--- config.mk ---
export PLATFORM = asap7
export DESIGN_NAME = sample_capture_ctrl
export DESIGN_NICKNAME = d
export VERILOG_FILES = /design/src/rtl/sample_capture_ctrl.sv
export SDC_FILE = /design/constraint.sdc
export NUM_CORES = 1
export LEC_CHECK = 0
export BUFFER_PORTS_ARGS = -buffer_cell BUFx2_ASAP7_75t_R
export CAP_MARGIN = 10
export CELL_PAD_IN_SITES_DETAIL_PLACEMENT = 1
export CELL_PAD_IN_SITES_GLOBAL_PLACEMENT = 1
export CORE_MARGIN = 1.2
export CORE_UTILIZATION = 40
export CORNER = TC
export CTS_BUF_LIST = BUFx4_ASAP7_75t_R
export DETAILED_ROUTE_END_ITERATION = 7
export MAX_ROUTING_LAYER = M5
export PLACE_DENSITY = 0.72
export SLEW_MARGIN = 20
export SYNTH_ARGS = -nofsm -noshare
export SYNTH_HDL_FRONTEND = slang
export SYNTH_SLANG_ARGS = --single-unit
--- constraint.sdc ---
# times in ps, capacitances in fF
create_clock -name clk_50mhz -period 400 [get_ports clk_50mhz]
set_input_delay 60 -clock clk_50mhz [delete_from_list [all_inputs] [get_ports clk_50mhz]]
set_output_delay 60 -clock clk_50mhz [all_outputs]
set_load 3 [all_outputs]
--- src/rtl/sample_capture_ctrl.sv ---
// sample_capture_ctrl
// Packs 8-bit samples into 64-bit words for one triggered frame, counts words
// against a latched frame length, and hands words downstream through a
// single-entry valid/ready output slot. Words that form while the slot is
// still held by the consumer are dropped and accounted in overflow/drop_cnt.

module sample_capture_ctrl #(
  parameter int BYTES_PER_WORD = 8,
  parameter int LEN_W          = 16
) (
  input  logic                        clk_50mhz,
  input  logic                        rst,
  input  logic                        arm,
  input  logic                        abort,
  input  logic                        trigger,
  input  logic [LEN_W-1:0]            frame_len,
  input  logic [7:0]                  sample_in,
  input  logic                        sample_vld,
  output logic [8*BYTES_PER_WORD-1:0] out_data,
  output logic                        out_valid,
  input  logic                        out_ready,
  output logic                        out_last,
  output logic                        busy,
  output logic                        done,
  output logic                        overflow,
  output logic [7:0]                  drop_cnt
);

  localparam int WORD_W = 8 * BYTES_PER_WORD;
  localparam int IDX_W  = (BYTES_PER_WORD > 1) ? $clog2(BYTES_PER_WORD) : 1;
  localparam logic [IDX_W-1:0] LAST_LANE = IDX_W'(BYTES_PER_WORD - 1);

  typedef enum logic [2:0] {
    S_IDLE,
    S_ARMED,
    S_CAPTURE,
    S_DRAIN,
    S_DONE
  } state_t;

  state_t              state;
  logic [LEN_W-1:0]    frame_len_q;   // words in the current frame
  logic [LEN_W-1:0]    word_cnt;      // words formed so far, dropped or not
  logic [IDX_W-1:0]    byte_idx;      // next lane to fill
  logic [WORD_W-1:0]   pack_q;        // lanes 0..N-2 of the word being built

  logic                take;          // consumer takes the slot on this edge
  logic                slot_free;     // a newly formed word may load this edge
  logic                lane_wr;       // a sample is accepted into a lane
  logic                word_formed;   // the accepted sample completes a word
  logic                final_word;    // the completed word is the last of the frame
  logic                word_loaded;   // the completed word enters the slot
  logic [WORD_W-1:0]   formed_word;   // completed word including the current sample

  // Handshake and word-completion decode shared by datapath and control.
  // NOTE: every signal gets a value at the top of the block so no path leaves
  // one unassigned, which would otherwise infer a latch.
  always_comb begin
    take        = out_valid && out_ready;
    slot_free   = !out_valid || out_ready;
    lane_wr     = (state == S_CAPTURE) && sample_vld;
    word_formed = lane_wr && (byte_idx == LAST_LANE);
    final_word  = word_formed && (word_cnt == frame_len_q - LEN_W'(1));
    word_loaded = word_formed && slot_free;
    formed_word = pack_q;
    formed_word[WORD_W-1 -: 8] = sample_in;
  end

  // Lane packing and the output data register.
  // NOTE: the packing buffer is an ordinary register bank and is cleared on
  // reset and abort so a restarted frame never exposes stale lanes.
  always_ff @(posedge clk_50mhz) begin
    if (rst) begin
      pack_q   <= '0;
      out_data <= '0;
    end else if (abort) begin
      pack_q <= '0;
    end else begin
      if (lane_wr) begin
        pack_q[int'(byte_idx) * 8 +: 8] <= sample_in;
      end
      if (word_loaded) begin
        out_data <= formed_word;
      end
    end
  end

  // Frame sequencing, output slot flags, status and drop accounting.
  // NOTE: all state here updates with non-blocking assignments so every
  // register samples the pre-edge values, regardless of statement order.
  always_ff @(posedge clk_50mhz) begin
    if (rst) begin
      state       <= S_IDLE;
      frame_len_q <= '0;
      word_cnt    <= '0;
      byte_idx    <= '0;
      out_valid   <= 1'b0;
      out_last    <= 1'b0;
      busy        <= 1'b0;
      done        <= 1'b0;
      overflow    <= 1'b0;
      drop_cnt    <= '0;
    end else if (abort) begin
      // Abort discards the frame but keeps the drop statistics for inspection.
      state     <= S_IDLE;
      word_cnt  <= '0;
      byte_idx  <= '0;
      out_valid <= 1'b0;
      out_last  <= 1'b0;
      busy      <= 1'b0;
      done      <= 1'b0;
    end else begin
      done <= 1'b0;

      // Slot empties when taken; a word loading on the same edge overrides below.
      if (take) begin
        out_valid <= 1'b0;
        out_last  <= 1'b0;
      end

      case (state)
        S_IDLE: begin
          if (arm && (frame_len != '0)) begin
            frame_len_q <= frame_len;
            word_cnt    <= '0;
            byte_idx    <= '0;
            overflow    <= 1'b0;
            drop_cnt    <= '0;
            busy        <= 1'b1;
            state       <= S_ARMED;
          end
        end

        S_ARMED: begin
          if (trigger) begin
            state <= S_CAPTURE;
          end
        end

        S_CAPTURE: begin
          if (lane_wr) begin
            byte_idx <= word_formed ? '0 : byte_idx + IDX_W'(1);
          end
          if (word_formed) begin
            word_cnt <= word_cnt + LEN_W'(1);
            if (slot_free) begin
              out_valid <= 1'b1;
              out_last  <= final_word;
            end else begin
              overflow <= 1'b1;
              if (drop_cnt != 8'hFF) begin
                drop_cnt <= drop_cnt + 8'd1;
              end
            end
            if (final_word) begin
              state <= S_DRAIN;
            end
          end
        end

        S_DRAIN: begin
          // Finish once the last presented word has left the slot.
          if (!out_valid || take) begin
            busy  <= 1'b0;
            done  <= 1'b1;
            state <= S_DONE;
          end
        end

        S_DONE: begin
          state <= S_IDLE;
        end

        default: begin
          busy  <= 1'b0;
          state <= S_IDLE;
        end
      endcase
    end
  end

endmodule
==> impl_metrics.env, run 1 <==
export IMPL_row_count=60
export IMPL_synth_top_cell_by_area="DFFHQNx1"
export IMPL_cts_hold_buffers=0
export IMPL_crit_arrival_ps=420
export IMPL_seqPwrFrac=0.582
export IMPL_final_cells=1037
export IMPL_max_cap_violations=0
export IMPL_dr_wl_m4_um=106
export IMPL_cts_resized=0
export IMPL_final_common_cell="DFFHQNx1"
export IMPL_grt_overflow_total=0
export IMPL_p_leak_uw=0.1167
export IMPL_setup_slack_ps=45.35
export IMPL_cts_root_buf="BUFx4"
export IMPL_wl_per_cell_um=2.120
export IMPL_place_congestion=0.5675
export IMPL_skew_ps=5.969
export IMPL_wl_m3_um=982
export IMPL_cts_tree="done"
export IMPL_cts_htree_levels=4
export IMPL_cts_reportedPaths_clkPinSlew_ps=29
export IMPL_p_int_uw=639.7
export IMPL_vias=7383
export IMPL_min_period_over_period=0.8866
export IMPL_min_period_ps=354.7
export IMPL_die_x_um=19.01
export IMPL_port_buffers=107
export IMPL_cts_sinks=171
export IMPL_cp_end_kind="flip-flop"
export IMPL_power_uw=880.1
export IMPL_drt_initial_drc_count=198
export IMPL_grt_pass1_wl_um=3483
export IMPL_cts_inserted_buffers=17
export IMPL_p_comb_frac=0.077
export IMPL_ys_types=32
export IMPL_avgSynthCellArea_um2=0.1338
export IMPL_setup_tns_ps=0
export IMPL_r2r_slack_ps=45
export IMPL_ant_nets=0
export IMPL_switching_share=0.2730
export IMPL_hold_viol=0
export IMPL_wl_m2_um=1025
export IMPL_synth_top_area_share=0.4518
export IMPL_finalNetCount=936
export IMPL_vdd_drop_max_uv=2689
export IMPL_dp_slack_ps=35.77
export IMPL_synth_area_top_cells="DFFHQNx1, OA211x2, NAND2x1"
export IMPL_cp_max_fo=13
export IMPL_die_h_um=19.01
export IMPL_max_freq_mhz=2820
export IMPL_maxSlewViolCount=0
export IMPL_postSynthCellCount=825
export IMPL_io_pin_count=108
export IMPL_layout_common_cells="DFFHQNx1, NAND2x1, OA211x2"
export IMPL_hold_class="input pin to flip-flop"
export IMPL_place_hpwl_um=1518
export IMPL_syn_to_final_growth_pct=10.12
export IMPL_required_ps=465
export IMPL_power_switching_uw=240.3
export IMPL_start_util=0.4123
export IMPL_criticalPathCategory="flip-flop to flip-flop"
export IMPL_clock_latency_ps=78
export IMPL_grt_pass1_vias=7015
export IMPL_drc_errors=0
export IMPL_dpl_cell_count=1006
export IMPL_antenna_cells=0
export IMPL_core_area_um2=267.7
export IMPL_status="complete, no violations"
export IMPL_postCtsSetupRepairBufs=0
export IMPL_worstSetupStartpointType="flip-flop"
export IMPL_rsz0062_at_grt="false"
export IMPL_dieArea_um2=361.3
export IMPL_top_layer="M5"
export IMPL_setup_viol=0
export IMPL_synth_seq_area_share=0.4518
export IMPL_grt_max_degree=63
export IMPL_clock_path_buffers=2
export IMPL_drive_gt1_frac=0.3784
export IMPL_p_clk_frac=0.341
export IMPL_maxSlewHeadroom=0.5156
export IMPL_syn_nets=856
export IMPL_syn_area_um2=110.4
export IMPL_vias_per_cell=7.120
export IMPL_worstMarginPinSlew_ps=155.0
export IMPL_yosys_warnings=1
export IMPL_synth_seq_cells=171
export IMPL_track_usage=0.09634
export IMPL_fillers=1726
export IMPL_firstDrtPassIters=4
export IMPL_routed_wl_um=2198
export IMPL_powerDensity_mw_per_mm2=7242
==> metal layers <==
metal,GRT usage,vias to the layer above
M7,-,-
M6,-,0
M5,0.02461,0
M4,0.01992,77
M3,0.1357,258
M2,0.1833,4078
M1,-,2970
==> path summary, 6_finish.rpt <==
path	from	cells past startpoint	endpoint
worst max-delay path	byte_idx[0]	6	drop_cnt[5]
worst min-delay path	frame_len[15]	2	frame_len_q[15]
worst max register to register	byte_idx[0]	6	drop_cnt[5]
worst min register to register	overflow	1	overflow
==> flip-flops by register name, indices dropped and copies added (netlist names) <==
name / cells
busy: 1
byte_idx: 3
done: 1
drop_cnt: 8
frame_len_q: 16
out_data: 64
out_last: 1
out_valid: 1
overflow: 1
pack_q: 56
state: 3
word_cnt: 16
==> cell usage after synthesis <==
| cell | number |
|---|---|
| BUFx2 | 48 |
| INVx1 | 104 |
| AO32x1 | 6 |
| DFFHQNx1 | 171 |
| AO21x1 | 14 |
| NAND2x1 | 152 |
| OAI22x1 | 1 |
| AO31x2 | 1 |
| OR2x2 | 8 |
| OR3x1 | 28 |
| AND2x2 | 14 |
| XNOR2x2 | 7 |
| AND3x1 | 20 |
| AOI21x1 | 6 |
| BUFx12f | 4 |
| NOR2x1 | 14 |
| BUFx6f | 2 |
| OA211x2 | 139 |
| OAI21x1 | 13 |
| AND3x2 | 1 |
| AND4x1 | 10 |
| NOR3x1 | 2 |
| AND5x1 | 3 |
| OR4x1 | 17 |
| XOR2x2 | 13 |
| OA21x2 | 10 |
| BUFx3 | 5 |
| OR5x1 | 7 |
| OR5x2 | 1 |
| NAND3x1 | 2 |
| OR4x2 | 1 |
| AO221x1 | 1 |
==> critical path: stages (launching register included) <==
cell and delay [ps]:
DFFHQNx1 69, OR2x2 34, OR5x2 69, OA21x2 41, OR3x1 61, NOR2x1 32, AO32x1 33
==> per-stage QoR <==
stage          hold WS (ps)    util  cell area, µm²
2_1_floorplan         51.79       -           110.4
3_3_place_gp          53.84  0.4397           117.7
3_5_place_dp          53.93  0.4397           117.7
4_1_cts               8.586  0.4540           121.5
5_1_grt               5.265  0.4540           121.5
6_report              11.75  0.4540           121.5
==> power groups by stage <==
stage               registers (µW)  clock network (µW)  logic [µW]
floorplan                      534                   0        51.9
global placement               535                   0        68.1
detailed placement             535                   0        68.1
CTS                            513                 305        68.4
global route                   513                 319        71.5
finish                         512                 300        67.8
==> logic make-up (layout without fill, tap and decap cells) <==
| kind of cell | after synthesis | in the layout | synth area share |
|---|---|---|---|
| flip-flops | 171 | 171 | 0.4518 |
| AO/OA/AOI/OAI | 191 | 191 | 0.1984 |
| XOR/XNOR | 20 | 20 | 0.02907 |
| AND/OR/NAND/NOR | 280 | 280 | 0.2316 |
| buffers and inverters | 163 | 255 | 0.08905 |
==> cell type report <==
class / count / area (µm²) / share of cell area
inverter: 104 / 4.564 / 0.03755
timing repair buffer: 120 / 9.113 / 0.07499
multi-input combinational: 491 / 50.67 / 0.4169
sequential: 171 / 49.86 / 0.4103
tap: 120 / 3.499 / 0.02879
clock buffer: 18 / 1.837 / 0.01512
clock inverter: 13 / 1.983 / 0.01632
Note: power is estimated with default switching activity, not from simulation.
==> run 2, diff against run 1 <==
--- a/config.mk
+++ b/config.mk
@@ -5,6 +5,7 @@
 export SDC_FILE = /design/constraint.sdc
 export NUM_CORES = 1
 export LEC_CHECK = 0
+export ABC_AREA = 1
 export BUFFER_PORTS_ARGS = -buffer_cell BUFx2_ASAP7_75t_R
 export CAP_MARGIN = 10
 export CELL_PAD_IN_SITES_DETAIL_PLACEMENT = 1
==> impl_metrics.env, run 2 <==
export IMPL_min_period_over_period=0.8994
export IMPL_avgSynthCellArea_um2=0.1298
export IMPL_status="complete, no violations"
export IMPL_cts_tree="done"
export IMPL_min_period_ps=359.7
export IMPL_cts_resized=0
export IMPL_die_h_um=19.32
export IMPL_hold_class="input pin to flip-flop"
export IMPL_crit_arrival_ps=425
export IMPL_max_cap_violations=0
export IMPL_cp_max_fo=9
export IMPL_power_uw=934.2
export IMPL_postCtsSetupRepairBufs=0
export IMPL_syn_to_final_growth_pct=12.12
export IMPL_synth_seq_area_share=0.4356
export IMPL_hold_start="rst"
export IMPL_r2r_slack_ps=40
export IMPL_skew_ps=7.123
export IMPL_grt_overflow_total=0
export IMPL_core_area_um2=282.0
export IMPL_clock_latency_ps=80
export IMPL_maxSlewViolCount=0
export IMPL_firstDrtPassIters=3
export IMPL_cts_inserted_buffers=17
export IMPL_port_buffers=107
export IMPL_vias_per_cell=6.675
export IMPL_grtUsagem3=0.1447
export IMPL_postSynthCellCount=882
export IMPL_yosysMostFrequentCell="DFFHQNx1"
export IMPL_cts_root_buf="BUFx4"
export IMPL_clock_path_buffers=2
export IMPL_grtUsagem2=0.1738
export IMPL_ant_nets=0
export IMPL_yosys_top_cells_count="DFFHQNx1, INVx1, NAND2x1, OA211x2, AO21x1"
export IMPL_yosys_warnings=1
export IMPL_wl_per_cell_um=2.006
export IMPL_cts_sinks=171
export IMPL_crit_reg2reg_launch="state[1]"
export IMPL_routed_wl_um=2243
export IMPL_largest_reg_flops=64
export IMPL_layout_common_cells="DFFHQNx1, INVx1, NAND2x1"
export IMPL_grt_util_m4=0.02041
export IMPL_cts_hold_buffers=0
export IMPL_crit_start="state[1]"
export IMPL_synth_flop_cell="DFFHQNx1"
export IMPL_finalNetCount=1012
export IMPL_powerDensity_mw_per_mm2=7278
export IMPL_rr_worst_depth=9
export IMPL_min_path_cells=2
export IMPL_top_register="out_data"
export IMPL_drc_errors=0
export IMPL_vdd_drop_max_uv=2151
export IMPL_vias=7463
export IMPL_place_congestion=0.5723
export IMPL_cts_reportedPaths_clkPinSlew_ps=33
export IMPL_cp_end_kind="flip-flop"
export IMPL_grt_pass1_vias=7160
export IMPL_top_usage_layer="M2"
export IMPL_rsz0062_at_grt="false"
export IMPL_worstSetupStartpointType="flip-flop"
export IMPL_synth_top_cell_by_area="DFFHQNx1"
export IMPL_drive_gt1_frac=0.3129
export IMPL_synth_area_top_cells="DFFHQNx1, NAND2x1, OA211x2"
export IMPL_cts_htree_levels=4
export IMPL_grt_pass1_wl_um=3551
export IMPL_max_freq_mhz=2780
export IMPL_setup_tns_ps=0
export IMPL_drt_initial_drc_count=181
export IMPL_hold_viol=0
export IMPL_antenna_cells=0
export IMPL_maxSlewHeadroom=0.5090
export IMPL_synth_top_area_share=0.4356
export IMPL_reg_top3="out_data: 64 flops, pack_q: 56 flops"
export IMPL_final_common_cell="DFFHQNx1"
export IMPL_row_count=62
export IMPL_place_hpwl_um=1643
export IMPL_syn_nets=913
export IMPL_grt_max_degree=85
export IMPL_setup_viol=0
export IMPL_p_leak_uw=0.1194
export IMPL_ys_types=34
export IMPL_synth_seq_cells=171
export IMPL_min_to="drop_cnt[0]"
export IMPL_syn_area_um2=114.5
export IMPL_start_util=0.4059
export IMPL_criticalPathCategory="flip-flop to flip-flop"
export IMPL_worstMarginPinSlew_ps=157.1
export IMPL_die_x_um=19.32
export IMPL_dieArea_um2=373.1
export IMPL_final_core_utilization=0.4551
export IMPL_postSynth_asyncResetShare=0
export IMPL_reg2reg_to="word_cnt[11]"
export IMPL_io_pin_count=108
export IMPL_track_usage=0.09723
export IMPL_required_ps=465
export IMPL_timing_hold_ws_ps=7.113
==> run 2: cell count changes in the layout (fill, tap and decap cells not counted), moves of 8 or more <==
cell and change:
AND3x1 +9, AND4x1 -9, AO21x1 +65, AOI21x1 +65, INVx1 +35, NAND2x1 -36
NOR2x1 +27, OA211x2 -58, OR2x2 -8, OR3x1 -18, OR4x1 -10
==> run 2: critical path, stage by stage, from the launching register on <==
cell and delay [ps]:
DFFHQNx1 71, INVx1 30, AND3x4 37, AND4x2 47, INVx2 16, AOI21x1 44
BUFx3 37, NAND2x1 15, NOR2x1 17, OA211x2 29
==> run 2: logic make-up after synthesis <==
kind of cell | Yosys count | synth area share
xor gates and xnor gates | 24 | 0.03362
and+or+nand+nor | 251 | 0.2054
AOI/OAI and AO/OA | 253 | 0.2376
buffers and inverters | 183 | 0.08775
DFF | 171 | 0.4356
==> run 2: report_power, final <==
part | leakage, µW | switching (µW) | total, µW | internal, µW
Sequential | 0.0375 | 4.68 | 512 | 508
Clock | 0.00405 | 211 | 312 | 102
Combinational | 0.0779 | 64.8 | 110 | 44.7
==> run 2: worst max path at each step <==
stage	end	slack, ps	cells after the start
global placement	word_cnt[11]	53	9
global route	word_cnt[11]	27	9
detailed placement	word_cnt[11]	46	9
CTS	word_cnt[11]	43	9
floorplan	drop_cnt[7]	84	9
finish	word_cnt[11]	40	9
==> run 2: final cells by class <==
type / count / area, µm²
timing repair buffer: 119 / 9.317
fill: 1812 / 153.7
clock inverter: 15 / 2.843
inverter: 144 / 6.415
clock buffer: 17 / 1.735
tap: 124 / 3.616
multi-input combinational: 528 / 54.57
sequential: 171 / 49.86
==> run 2: stage by stage <==
stage	area [µm²]	setup WS, ps	std cells
2_1_floorplan	114.5	84.09	882
3_3_place_gp	123.8	53.02	1086
3_5_place_dp	123.8	45.92	1086
4_1_cts	128.4	42.60	1118
5_1_grt	128.4	27.04	1118
6_report	128.4	40.25	1118
==> run 2: metal layers <==
layer,vias to the layer above,wire length (µm)
M7,-,0
M6,0,0
M5,0,92
M4,82,121
M3,267,1049
M2,4028,979
M1,3086,-
==> run 3, diff against run 2 <==
--- a/config.mk
+++ b/config.mk
@@ -8,16 +8,13 @@
 export ABC_AREA = 1
 export BUFFER_PORTS_ARGS = -buffer_cell BUFx2_ASAP7_75t_R
 export CAP_MARGIN = 10
-export CELL_PAD_IN_SITES_DETAIL_PLACEMENT = 1
-export CELL_PAD_IN_SITES_GLOBAL_PLACEMENT = 1
 export CORE_MARGIN = 1.2
 export CORE_UTILIZATION = 40
 export CORNER = TC
 export CTS_BUF_LIST = BUFx4_ASAP7_75t_R
 export DETAILED_ROUTE_END_ITERATION = 7
 export MAX_ROUTING_LAYER = M5
-export PLACE_DENSITY = 0.72
-export SLEW_MARGIN = 20
+export PLACE_DENSITY = 0.6
 export SYNTH_ARGS = -nofsm -noshare
 export SYNTH_HDL_FRONTEND = slang
 export SYNTH_SLANG_ARGS = --single-unit
==> impl_metrics.env, run 3 (synthesized netlist as in run 2, its figures left out) <==
export IMPL_status="complete, no violations"
export IMPL_setup_tns_ps=0
export IMPL_worstSetupStartpointType="flip-flop"
export IMPL_wl_m2_um=983
export IMPL_skew_ps=6.889
export IMPL_max_cap_violations=0
export IMPL_die_x_um=19.32
export IMPL_io_pin_count=108
export IMPL_firstDrtPassIters=3
export IMPL_cts_reportedPaths_clkPinSlew_ps=33
export IMPL_setup_viol=0
export IMPL_grt_max_degree=60
export IMPL_row_count=62
export IMPL_largest_reg_flops=64
export IMPL_wl_per_cell_um=1.941
export IMPL_place_hpwl_um=1585
export IMPL_finalNetCount=1012
export IMPL_cts_tree="done"
export IMPL_wl_m3_um=989
export IMPL_layout_common_cells="DFFHQNx1, INVx1, NAND2x1"
export IMPL_p_leak_uw=0.1186
export IMPL_powerDensity_mw_per_mm2=7272
export IMPL_drt_initial_drc_count=221
export IMPL_cpPeakStageDelay_ps=70
export IMPL_ant_nets=0
export IMPL_setup_slack_ps=30.30
export IMPL_crit_reg2reg_launch="state[1]"
export IMPL_core_area_um2=282.0
export IMPL_dieArea_um2=373.1
export IMPL_cts_hold_buffers=0
export IMPL_hold_start="rst"
export IMPL_routed_wl_um=2170
export IMPL_port_buffers=107
export IMPL_final_common_cell="DFFHQNx1"
export IMPL_rr_worst_depth=9
export IMPL_syn_to_final_growth_pct=11.69
export IMPL_clock_path_buffers=2
export IMPL_drc_errors=0
export IMPL_final_core_utilization=0.4534
export IMPL_cts_root_buf="BUFx4"
export IMPL_cp_max_fo=12
export IMPL_r2r_slack_ps=30
export IMPL_cts_inserted_buffers=17
export IMPL_min_period_ps=369.7
export IMPL_grt_pass1_wl_um=3441
export IMPL_dr_wl_m4_um=111
export IMPL_antenna_cells=0
export IMPL_criticalPathCategory="flip-flop to flip-flop"
export IMPL_crit_path_cell_trace="INVx1 -> AND3x4 -> AND4x2 -> INVx2 -> AOI21x1 -> NAND2x2 -> INVx4 -> AO21x1 -> AND2x4"
export IMPL_maxSlewHeadroom=0.5538
export IMPL_grt_pass1_vias=6761
export IMPL_vias=7384
export IMPL_worstMarginPinSlew_ps=142.8
export IMPL_min_period_over_period=0.9243
export IMPL_postCtsSetupRepairBufs=0
export IMPL_vdd_drop_max_uv=2456
export IMPL_reg_top3="out_data: 64 flops, pack_q: 56 flops"
export IMPL_crit_arrival_ps=439
export IMPL_cts_sinks=171
export IMPL_hold_class="input pin to flip-flop"
export IMPL_place_congestion=0.5888
export IMPL_drive_gt1_frac=0.3129
export IMPL_die_h_um=19.32
export IMPL_required_ps=469
export IMPL_vias_per_cell=6.605
export IMPL_crit_start="state[1]"
export IMPL_maxSlewViolCount=0
export IMPL_cp_end_kind="flip-flop"
export IMPL_grt_overflow_total=0
export IMPL_max_freq_mhz=2705
export IMPL_top_register="out_data"
export IMPL_track_usage=0.09396
export IMPL_critPathCapture="drop_cnt[7]"
export IMPL_worst_path_max_delay_cell="DFFHQNx1"
export IMPL_cts_resized=0
export IMPL_clock_latency_ps=80
export IMPL_dp_slack_ps=38.11
export IMPL_cts_htree_levels=4
export IMPL_rsz0062_at_grt="false"
export IMPL_reg2reg_to="drop_cnt[7]"
export IMPL_hold_viol=0
export IMPL_start_util=0.4059
[run 3: cell count changes in the layout (fill, tap and decap cells not counted)]
cell,previous run,this run
BUFx6f,2,3
INVx4,4,3
INVx2,6,7
INVx3,1,2
CKINVDCx5p33,2,0
BUFx24,1,0
CKINVDCx6p67,3,4
INVx5,2,1
INVx8,0,1
[run 3: how the worst min path moves through the flow]
stage	to	slack [ps]	cells past startpoint
after global routing	drop_cnt[2]	3	2
after CTS	drop_cnt[6]	6	2
final	drop_cnt[2]	6	2
after detailed placement	pack_q[42]	55	1
after floorplan	pack_q[10]	54	1
after global placement	pack_q[54]	55	1
[run 3: critical path, delay by kind of cell, from the launching register on]
family | cells | cell delay (ps)
AND/OR/NAND/NOR | 4 | 141
AO/OA/AOI/OAI | 2 | 76
flip-flops | 1 | 70
buffers and inverters | 3 | 67
[run 3: where the power goes]
group / switching (µW) / internal, µW / total, µW
combinational: 64.3 / 43.9 / 108
sequential: 4.57 / 508 / 512
clock: 208 / 101 / 309
total: 277 / 653 / 930
[run 3: area by class of cell]
type                    count  area (µm²)
fillers                  1485       154.2
clock buffers              17       1.735
inverters                 144       6.415
well taps                 124       3.616
clock inverters            15       2.639
repair buffers            119       9.025
flip-flops and latches    171       49.86
multi-input cells         528       54.57
[run 3: layer usage]
| metal | part of all wire | vias up | global-route usage |
|---|---|---|---|
| M7 | 0 | - | - |
| M6 | 0 | 0 | - |
| M5 | 0.039 | 0 | 0.02307 |
| M4 | 0.051 | 73 | 0.02041 |
| M3 | 0.46 | 254 | 0.1335 |
| M2 | 0.45 | 3971 | 0.1766 |
| M1 | - | 3086 | - |
[run 3: per-stage QoR]
| stage | instances | cell area (µm²) | power, µW | hold slack [ps] |
|---|---|---|---|---|
| detailed placement | 1086 | 123.5 | 643.7 | 55.08 |
| finish | 1118 | 127.9 | 929.9 | 6.094 |
| global placement | 1086 | 123.5 | 643.4 | 54.65 |
| global route | 1118 | 127.9 | 955.8 | 3.216 |
| CTS | 1118 | 127.9 | 936.4 | 5.577 |
| floorplan | 882 | 114.5 | 626.9 | 53.50 |
